### src/rtl/uart_rcvr.sv
// ---------------------------------------------------------------------------
// uart_rcvr -- 8N1 UART receiver
//
// Oversamples an asynchronous serial line with a bit-period counter and
// recovers one character per frame (start bit, 8 data bits LSB first, stop
// bit). The line is passed through a two-flop synchronizer before any
// decision is made on it. Each data bit, and the stop bit, is sampled at its
// midpoint. The receiver returns to IDLE at the stop-bit midpoint, so frames
// may follow each other with no idle time between them.
//
// Parameters
//   CLKS_PER_BIT : serial_clock cycles per bit; even, >= 4
//
// Ports
//   serial_clock : single clock, rising-edge active
//   reset        : synchronous, active-high
//   serial_in    : asynchronous UART line, idles high
//   char_out     : last correctly received character (held between strobes)
//   char_valid   : one-cycle strobe, char_out has just been updated
// ---------------------------------------------------------------------------
module uart_rcvr #(
    parameter int unsigned CLKS_PER_BIT = 16
) (
    input  logic       serial_clock,
    input  logic       reset,
    input  logic       serial_in,
    output logic [7:0] char_out,
    output logic       char_valid
);

    localparam int unsigned CW = $clog2(CLKS_PER_BIT);

    // Counter compare points: mid start bit, then full bit periods that land
    // on the midpoint of each following bit.
    localparam logic [CW-1:0] HALF_LAST = CW'(CLKS_PER_BIT / 2 - 1);
    localparam logic [CW-1:0] BIT_LAST  = CW'(CLKS_PER_BIT - 1);

    typedef enum logic [2:0] {
        IDLE,
        START,
        DATA,
        STOP,
        WAIT_HIGH
    } state_e;

    // Synchronizer
    logic          sync_meta_q, sync_meta_d;
    logic          rx_q, rx_d;

    // Receiver state
    state_e        state_q, state_d;
    logic [CW-1:0] cnt_q, cnt_d;
    logic [2:0]    idx_q, idx_d;
    logic [7:0]    shift_q, shift_d;
    logic [7:0]    char_q, char_d;
    logic          valid_q, valid_d;

    // -----------------------------------------------------------------------
    // Synchronizer next-state
    // -----------------------------------------------------------------------
    always_comb begin
        sync_meta_d = serial_in;
        rx_d        = sync_meta_q;
    end

    // -----------------------------------------------------------------------
    // Receiver next-state and outputs
    // -----------------------------------------------------------------------
    always_comb begin
        state_d = state_q;
        cnt_d   = cnt_q;
        idx_d   = idx_q;
        shift_d = shift_q;
        char_d  = char_q;
        valid_d = 1'b0;

        unique case (state_q)
            IDLE: begin
                cnt_d = '0;
                if (!rx_q) begin
                    state_d = START;
                end
            end

            START: begin
                if (cnt_q == HALF_LAST) begin
                    cnt_d = '0;
                    if (!rx_q) begin
                        state_d = DATA;
                        idx_d   = '0;
                    end else begin
                        // Line went high again before mid start bit: glitch.
                        state_d = IDLE;
                    end
                end else begin
                    cnt_d = cnt_q + 1'b1;
                end
            end

            DATA: begin
                if (cnt_q == BIT_LAST) begin
                    cnt_d          = '0;
                    shift_d[idx_q] = rx_q;
                    if (idx_q == 3'd7) begin
                        state_d = STOP;
                    end else begin
                        idx_d = idx_q + 3'd1;
                    end
                end else begin
                    cnt_d = cnt_q + 1'b1;
                end
            end

            STOP: begin
                if (cnt_q == BIT_LAST) begin
                    cnt_d = '0;
                    if (rx_q) begin
                        char_d  = shift_q;
                        valid_d = 1'b1;
                        state_d = IDLE;
                    end else begin
                        // Framing error or break: discard and wait for the
                        // line to return high before hunting for a new start.
                        state_d = WAIT_HIGH;
                    end
                end else begin
                    cnt_d = cnt_q + 1'b1;
                end
            end

            WAIT_HIGH: begin
                cnt_d = '0;
                if (rx_q) begin
                    state_d = IDLE;
                end
            end

            default: begin
                state_d = IDLE;
                cnt_d   = '0;
            end
        endcase
    end

    // -----------------------------------------------------------------------
    // Registers
    // -----------------------------------------------------------------------
    always_ff @(posedge serial_clock) begin
        if (reset) begin
            sync_meta_q <= 1'b1;
            rx_q        <= 1'b1;
            state_q     <= IDLE;
            cnt_q       <= '0;
            idx_q       <= '0;
            shift_q     <= '0;
            char_q      <= '0;
            valid_q     <= 1'b0;
        end else begin
            sync_meta_q <= sync_meta_d;
            rx_q        <= rx_d;
            state_q     <= state_d;
            cnt_q       <= cnt_d;
            idx_q       <= idx_d;
            shift_q     <= shift_d;
            char_q      <= char_d;
            valid_q     <= valid_d;
        end
    end

    assign char_out   = char_q;
    assign char_valid = valid_q;

endmodule

### config.mk
export PLATFORM = ihp-sg13g2
export DESIGN_NAME = uart_rcvr
export DESIGN_NICKNAME = d
export VERILOG_FILES = /design/src/rtl/uart_rcvr.sv
export SDC_FILE = /design/constraint.sdc
export NUM_CORES = 1
export LEC_CHECK = 0
export ABC_AREA = 1
export BUFFER_PORTS_ARGS = -buffer_cell sg13g2_buf_2
export CORE_ASPECT_RATIO = 1.1
export CORE_MARGIN = 24
export CORE_UTILIZATION = 50
export CTS_CLUSTER_DIAMETER = 100
export DETAILED_ROUTE_END_ITERATION = 7
export PLACE_DENSITY_LB_ADDON = 0.12
export REMOVE_ABC_BUFFERS = 1
export SKIP_CTS_REPAIR_TIMING = 1
export SLEW_MARGIN = 15
export SYNTH_ARGS = -nofsm -noshare
export SYNTH_HDL_FRONTEND = slang
export SYNTH_SLANG_ARGS = --single-unit
### constraint.sdc
create_clock -name serial_clock -period 2.3 [get_ports serial_clock]
set_clock_uncertainty 0.15 [all_clocks]
set_input_delay 0.46 -clock serial_clock [delete_from_list [all_inputs] [get_ports serial_clock]]
set_output_delay 0.46 -clock serial_clock [all_outputs]
set_load 0.01 [all_outputs]
==> results of run 1 <==
sequential cells by signal, indices dropped and copies added (netlist names):
name and flops:
shift_q 8, rx_q 1, cnt_q 4, char_valid 1, char_out 8, rx_d 1, state_q 3, idx_q 3
power breakdown:
group          internal, mW  switching, mW
Sequential            0.715         0.0211
Clock                 0.146          0.117
Combinational        0.0394         0.0833
worst min path at each step:
stage	endpoint	cells after the start	slack, ns	start
6_report	rx_q$_SDFF_PP1_	1	0.12	rx_d$_SDFF_PP1_
4_1_cts	rx_q$_SDFF_PP1_	1	0.12	rx_d$_SDFF_PP1_
3_3_place_gp	rx_q$_SDFF_PP1_	1	0.11	rx_d$_SDFF_PP1_
2_1_floorplan	rx_q$_SDFF_PP1_	1	0.10	rx_d$_SDFF_PP1_
5_1_grt	rx_q$_SDFF_PP1_	1	0.15	rx_d$_SDFF_PP1_
3_5_place_dp	rx_q$_SDFF_PP1_	1	0.11	rx_d$_SDFF_PP1_
cell families after synthesis:
group / synth area share (%)
other cells: 0.2683
buf+inv: 7.445
simple gates: 28.97
xor+xnor: 1.073
compound gates: 9.725
flops: 52.52
per-stage QoR:
stage	worst slack [ns]	hold slack, ns	cells	power [mW]
finish	0.7923	0.1171	227	1.123
global route	0.6524	0.1451	227	1.176
CTS	0.7850	0.1196	227	1.130
detailed placement	0.7937	0.1097	215	0.8635
global placement	0.8387	0.1078	215	0.8613
floorplan	1.002	0.1026	198	0.8351
Yosys cell counts (all sizes together):
cell	number
nand3b	3
nand4	2
nor2	25
dfrbpq	29
buf	7
a21oi	17
nand2b	4
inv	21
nand3	12
nor3	9
nor2b	8
o21ai	12
nand2	25
tiehi	1
xnor2	2
layout make-up:
| class | count | area [um2] |
|---|---|---|
| fill | 294 | 1920 |
| sequential | 29 | 1421 |
| multi-input combinational | 119 | 1076 |
| tie | 29 | 210.5 |
| timing repair buffer | 17 | 143.3 |
| clock buffer | 9 | 130.6 |
| inverter | 21 | 116.1 |
| clock inverter | 3 | 16.33 |
metal layers:
| layer | track usage [%] | vias to the layer above |
|---|---|---|
| Metal5 | 0 | - |
| Metal4 | 0 | 0 |
| Metal3 | 6.958 | 7 |
| Metal2 | 9.721 | 499 |
| Metal1 | - | 660 |
worst reg2reg max path, stage by stage, from the launching register on:
cell	delay [ns]
dfrbpq_1	0.21
nand2_2	0.09
nor3_2	0.18
nand3b_1	0.27
buf_1	0.18
buf_1	0.16
o21ai_1	0.11
a21oi_1	0.04
==> results.toml, run 1 <==
[setup_path]
r2r_slack_ns = 0.79
r2r_cells = 7
crit_slowest_cell = "nand3b_1"
critPathTopFamily = "simple AND/OR/NAND/NOR gates"
reg2reg_to = "char_out[4]$_SDFFE_PP0P_"
cp.depth = 7
r2r-start = "cnt_q[0]$_SDFF_PP0_"
path_class = "reg2reg"
timing.critical_path.to_type = "flip-flop"
cp_cell_sequence = "nand2_2, nor3_2, nand3b_1, buf_1, buf_1, o21ai_1, a21oi_1"
crit_end = "char_out[4]$_SDFFE_PP0P_"
cp_common_cell = "buf_1"
crit_fanout = 8
crit_arrival_ns = 1.46
cp-start-kind = "flip-flop"
critPathMaxStageDelay_ns = 0.27
crit_path_start = "cnt_q[0]$_SDFF_PP0_"
worstPathRequired_ns = 2.25
worstPathBufferInverterCount = 2

[global_routing]
grt_pass1_vias = 1233
overflow = 0
grt_pass1_wl_mm = 6.645
grt.total_usage_pct = 4.096
antenna_found_initial = 0
grt_max_degree = 9

[cells_and_area]
area_growth_pct = 15.09
antenna-diode-count = 0
final_cell_area_mm2 = 0.003114
final_util_pct = 61.86
final_cell_mix = "dfrbpq_1 (29), tiehi (29), inv_1 (23), nor2_1 (23), nand2_1 (22)"
nets = 229
drive_above_1_share_pct = 14.98

[detailed_routing]
wl_metal2_mm = 2.074
wl_mm = 3.799
wl_metal3_mm = 1.702
drc = 0
vias = 1166
wl_per_cell_um = 16.74
drtIter0Drc = 53
drt-pass1-iter-count = 4
ant_nets = 0
viasPerCell = 5.137
routed.top_layer = "Metal4"
wl_metal4_um = 22

[timing]
finalMaxSlewViolations = 0
tns_ns = 0
setup_violations = 0
finalCritPeriodShare_pct = 65.55
rsz0062_at_grt = "no"
hold_violations = 0
tightest_slew_ns = 0.2269
period_needed_ns = 1.508
max_freq_mhz = 663.3
drv_fanout = 0
relSlewSlack_pct = 90.95

[floorplanning]
ios = 12
die-area_mm2 = 0.01478
die_y_um = 125.1
rows = 19
core_mm2 = 0.005033
taps = 0
die_w_um = 118.1
start_util_pct = 53.75

[synthesis]
synthCells = 177
ys_top_cells_by_area = "dfrbpq_1 (53%), nor2_1 (6.2%), nand2_1 (5.9%)"
synth_top_cell_area_share_pct = 52.52
yosys_warnings = 1
yosysUniqueCellTypes = 24
syn_area_per_cell_um2 = 15.28
ys_seq_area_share_pct = 52.52
yosys_register_bits = 29
synth_top_cell_by_area = "dfrbpq_1"
syn_area_mm2 = 0.002705

[power_and_ir_drop]
vdd_drop_max_uv = 2173
leakagePower_nw = 126.7
power.density_mw_per_mm2 = 360.6

[hold_path]
hp-class = "reg2reg"

[clocking]
cts_tree = "built"
cts_buffers = 9
clock-sinks = 29
ctsRootBufferMaster = "buf_4"
clock_latency_ns = 0.22
clock_tree.buffer_depth = 2
h-tree-depth = 3
clk_pin_slew_worst_paths_ns = 0.04

[run]
maxCapViolCount = 0

[place]
placed_cell_area_mm2 = 0.002967
gp_congestion = 0.4878
io_buffers = 11
dp_hpwl_mm = 2.970

[run_status]
status = "finished clean"
No activity file was read; power rests on OpenSTA's default activity.
==> run 2: changes to the inputs <==
clock period = 1.57 ns   (was 2.3 ns; I/O delays follow)
==> results.toml, run 2 (same netlist as run 1, synthesis figures left out) <==
[timing]
rsz0062_at_grt = "no"
hold_violations = 0
period_needed_ns = 1.372
finalMaxSlewViolations = 0
hold-worst-slack_ns = 0.1065
relSlewSlack_pct = 91.23
finalCritPeriodShare_pct = 87.40
tns_ns = 0
setup_slack_ns = 0.1978
setup_violations = 0
max_freq_mhz = 728.8
drv_fanout = 0
tightest_slew_ns = 0.2200

[global_routing]
grt_pass1_vias = 1246
antenna_found_initial = 0
grt_pass1_wl_mm = 7.034
overflow = 0
grt_max_degree = 9
grt.total_usage_pct = 4.378

[cells_and_area]
antenna-diode-count = 0
fill_cells = 282
final_cell_mix = "dfrbpq_1 (29), tiehi (29), inv_1 (23), nor2_1 (23), nand2_1 (22)"
ff_latch_area_mm2 = 0.001421
drive_above_1_share_pct = 15.35
multiInputGateArea_mm2 = 0.001076
area_growth_pct = 15.43
nets = 230

[hold_path]
hp-class = "in2reg"
whs_path_depth = 2
hold-path-endpoint = "rx_d$_SDFF_PP1_"
hold_path.startpoint = "serial_in"

[floorplanning]
die-area_mm2 = 0.01478
die_y_um = 125.1
core_mm2 = 0.005033
rows = 19
ios = 12
taps = 0
start_util_pct = 53.75
die_w_um = 118.1

[clocking]
clk_pin_slew_worst_paths_ns = 0.04
ctsRootBufferMaster = "buf_4"
clock_tree.buffer_depth = 2
clock-sinks = 29
cts_tree = "built"
cts_buffers = 9
h-tree-depth = 3
clock_latency_ns = 0.22

[detailed_routing]
ant_nets = 0
vias = 1168
wl_metal3_mm = 1.764
drc = 0
wl_metal2_mm = 2.186
wl_metal4_um = 47
routed.top_layer = "Metal4"
wl_per_cell_um = 17.53
drtIter0Drc = 56
wl_mm = 3.997
viasPerCell = 5.123
drt-pass1-iter-count = 4

[setup_path]
cp-start-kind = "flip-flop"
path_class = "reg2reg"
worstPathRequired_ns = 1.51
r2r_cells = 6
crit_fanout = 8
crit_arrival_ns = 1.31
reg2reg_to = "char_out[6]$_SDFFE_PP0P_"
timing.critical_path.to_type = "flip-flop"
r2r_slack_ns = 0.20
r2r-start = "cnt_q[0]$_SDFF_PP0_"

[run_status]
status = "finished clean"

[power_and_ir_drop]
power.density_mw_per_mm2 = 527.8
leakagePower_nw = 127.2
vdd_drop_max_uv = 3429
totalPowerFinal_mw = 1.648

[place]
gp_congestion = 0.4863
io_buffers = 11
dp_hpwl_mm = 3.123
pre_cts_slack_ns = 0.2124

[run]
maxCapViolCount = 0
==> run 2: how the worst max path moves through the flow <==
stage,to,startpoint
floorplan,char_out[0]$_SDFFE_PP0P_,cnt_q[0]$_SDFF_PP0_
global placement,char_out[0]$_SDFFE_PP0P_,state_q[1]$_SDFFE_PP0P_
detailed placement,char_out[6]$_SDFFE_PP0P_,cnt_q[0]$_SDFF_PP0_
CTS,char_out[6]$_SDFFE_PP0P_,cnt_q[0]$_SDFF_PP0_
global route,char_out[6]$_SDFFE_PP0P_,cnt_q[0]$_SDFF_PP0_
finish,char_out[6]$_SDFFE_PP0P_,cnt_q[0]$_SDFF_PP0_
==> run 2: where the power goes <==
part | switching, mW | internal (mW)
registers | 0.0303 | 1.05
clock network | 0.177 | 0.215
logic | 0.120 | 0.0581
total | 0.328 | 1.32
==> run 2: layout make-up <==
class | count | area share [%]
timing repair buffer | 18 | 4.881
inverter | 21 | 3.719
multi-input combinational | 119 | 34.46
clock inverter | 3 | 0.5230
clock buffer | 9 | 4.184
tie | 29 | 6.740
sequential | 29 | 45.50
==> run 2: routing by layer <==
metal	track usage, %	vias to the layer above
Metal5	0	-
Metal4	0	0
Metal3	6.788	15
Metal2	11.24	487
Metal1	-	666
==> run 2: through the flow <==
step	std cells	instance area [um2]	util, %
detailed placement	216	2976	59.12
floorplan	198	2823	-
global placement	216	2976	59.12
finish	228	3123	62.04
global route	228	3123	62.04
CTS	228	3123	62.04
==> run 2: critical path, cell delays in order, from the launching register on <==
cell and delay, ns:
dfrbpq_1 0.21, nand2_2 0.08, nor3_2 0.15, nand3b_1 0.25
buf_2 0.18, buf_1 0.13, a21oi_1 0.09
==> run 3: changes to the inputs <==
ABC_AREA = not set   (was 1)
==> results.toml, run 3 <==
[timing]
drv_fanout = 0
finalCritPeriodShare_pct = 86.65
finalMaxSlewViolations = 0
hold_violations = 0
rsz0062_at_grt = "no"
period_needed_ns = 1.360
setup_violations = 0
tightest_slew_ns = 0.1894
max_freq_mhz = 735.0
hold-worst-slack_ns = 0.1187
relSlewSlack_pct = 92.45
tns_ns = 0

[clocking]
cts_tree = "built"
ctsRootBufferMaster = "buf_4"
clock-sinks = 29
cts_buffers = 9
h-tree-depth = 3
clk_pin_slew_worst_paths_ns = 0.04
clock_tree.buffer_depth = 2
clock_latency_ns = 0.21

[synthesis]
ys_seq_area_share_pct = 55.03
yosysUniqueCellTypes = 28
synth_xor_area_share_pct = 1.124
syn_area_mm2 = 0.002582
synth-simple-area-share_pct = 29.02
synth-compound-area-share_pct = 8.994
post-synth-top-count-cell = "nand2_1"
synthMuxAreaShare_pct = 2.179
ys_top_cells_by_area = "dfrbpq_1 (55%), nand2_1 (10%), a21oi_1 (7.7%)"
synth_comb_area_leader = "simple AND/OR/NAND/NOR gates"
synthCells = 156
syn_area_per_cell_um2 = 16.55
yosys_register_bits = 29
synth_top_cell_by_area = "dfrbpq_1"
netlist_top_cells_count = "nand2_1 (36), dfrbpq_1 (29), a21oi_1 (22)"
yosys_warnings = 1
synth_top_cell_area_share_pct = 55.03
synth_ff_type = "dfrbpq_1"

[floorplanning]
core_mm2 = 0.004895
start_util_pct = 52.74
die_w_um = 116.5
taps = 0
rows = 19
die-area_mm2 = 0.01437
ios = 12
die_y_um = 123.4

[detailed_routing]
wl_mm = 3.776
viasPerCell = 5.302
wl_per_cell_um = 17.81
drtIter0Drc = 67
ant_nets = 0
vias = 1124
drc = 0
drt-pass1-iter-count = 4

[power_and_ir_drop]
leakagePower_nw = 125.9
totalPowerFinal_mw = 1.417
p_seq_share_pct = 70.7
power.internal_mw = 1.220
switching_share_pct = 13.90
power.density_mw_per_mm2 = 463.6
vdd_drop_max_uv = 3602
p_clk_share_pct = 27.5
power_switching_mw = 0.1970
combPwrFrac_pct = 1.8

[global_routing]
overflow = 0
grt.total_usage_pct = 4.013
gr-usage-metal4_pct = 0
grt_max_degree = 9
gr-usage-metal3_pct = 6.642
grt_most_used_layer = "Metal2"
grt_pass1_wl_mm = 6.321
grt_pass1_vias = 1126
metal2_usage_pct = 9.756
antenna_found_initial = 0

[setup_path]
crit_arrival_ns = 1.30
cp-start-kind = "flip-flop"
crit_path_start = "cnt_q[0]$_SDFF_PP0_"
worstPathBufferInverterCount = 2
critPathTopFamily = "simple AND/OR/NAND/NOR gates"
cp_cell_sequence = "nand4_1, buf_4, buf_1, nor4_2, nand3_1, mux2_1, nor2b_1"
crit_fanout = 6
critPathMaxStageDelay_ns = 0.24
crit_slowest_cell = "dfrbpq_1"
path_class = "reg2reg"
worstPathRequired_ns = 1.51
r2r-start = "cnt_q[0]$_SDFF_PP0_"
timing.critical_path.to_type = "flip-flop"

[cells_and_area]
antenna-diode-count = 0
layout_commonest_cell = "nand2_1"
nets = 214
fill_cells = 256
final_cell_mix = "nand2_1 (36), dfrbpq_1 (29), tiehi (29), a21oi_1 (22)"
drive_above_1_share_pct = 11.32
area_growth_pct = 18.41

[place]
dp_hpwl_mm = 2.910
io_buffers = 11
gp_congestion = 0.4826

[run]
maxCapViolCount = 0

[hold_path]
hp-class = "in2reg"
hold_path.startpoint = "serial_in"

[run_status]
status = "finished clean"
[run 3: changes by cell type after synthesis, moves of 4 or more]
cell     change
a21oi_1      +5
buf_1        +4
inv_1       -18
nand2_1     +14
nor2_1      -13
nor2b_1      +4
o21ai_1     -11
[run 3: power groups by stage]
stage               combinational [mW]  clock, mW  sequential (mW)
global route                    0.0292      0.441             1.00
floorplan                       0.0127          0             1.01
detailed placement              0.0244          0             1.01
CTS                             0.0245      0.404             1.00
global placement                0.0244          0             1.01
finish                          0.0251      0.390             1.00
[run 3: path summary, 6_finish.rpt]
path                                   to  slack (ns)  depth (start not counted)
hold reg to reg           rx_q$_SDFF_PP1_        0.14                          1
setup / recovery  shift_q[6]$_SDFFE_PP0P_        0.21                          7
setup reg to reg  shift_q[6]$_SDFFE_PP0P_        0.21                          7
hold / removal            rx_d$_SDFF_PP1_        0.12                          2
[run 3: cell type report]
cell class	count	area, um2	area share [%]
clock buffer	9	130.6	4.273
clock inverter	3	16.33	0.5341
inverter	2	10.89	0.3561
multi-input combinational	116	1067	34.90
sequential	29	1421	46.47
tie	29	210.5	6.884
timing repair buffer	24	201.4	6.588
[run 3: kinds of logic (layout without fill, tap and decap cells)]
group | count (synthesis) | after routing
AND/OR/NAND/NOR | 86 | 86
AO/OA/AOI/OAI | 25 | 25
buffers and inverters | 10 | 38
flip-flops | 29 | 29
multiplexers | 3 | 3
XOR/XNOR | 2 | 2
other | 1 | 29
[run 3: per-layer routing]
| layer | up-vias | share of wire (%) | wire [um] |
|---|---|---|---|
| Metal5 | - | 0 | 0 |
| Metal4 | 0 | 1.0 | 38 |
| Metal3 | 6 | 45 | 1699 |
| Metal2 | 481 | 54 | 2037 |
| Metal1 | 637 | - | - |
[run 3: stage by stage]
| stage | cells | utilization [%] | instance area, um2 | worst slack (ns) |
|---|---|---|---|---|
| 5_1_grt | 212 | 62.45 | 3057 | 0.06819 |
| 3_3_place_gp | 198 | 59.01 | 2889 | 0.2064 |
| 2_1_floorplan | 176 | - | 2709 | 0.2261 |
| 3_5_place_dp | 198 | 59.01 | 2889 | 0.1425 |
| 4_1_cts | 210 | 62.01 | 3035 | 0.1280 |
| 6_report | 212 | 62.45 | 3057 | 0.2095 |
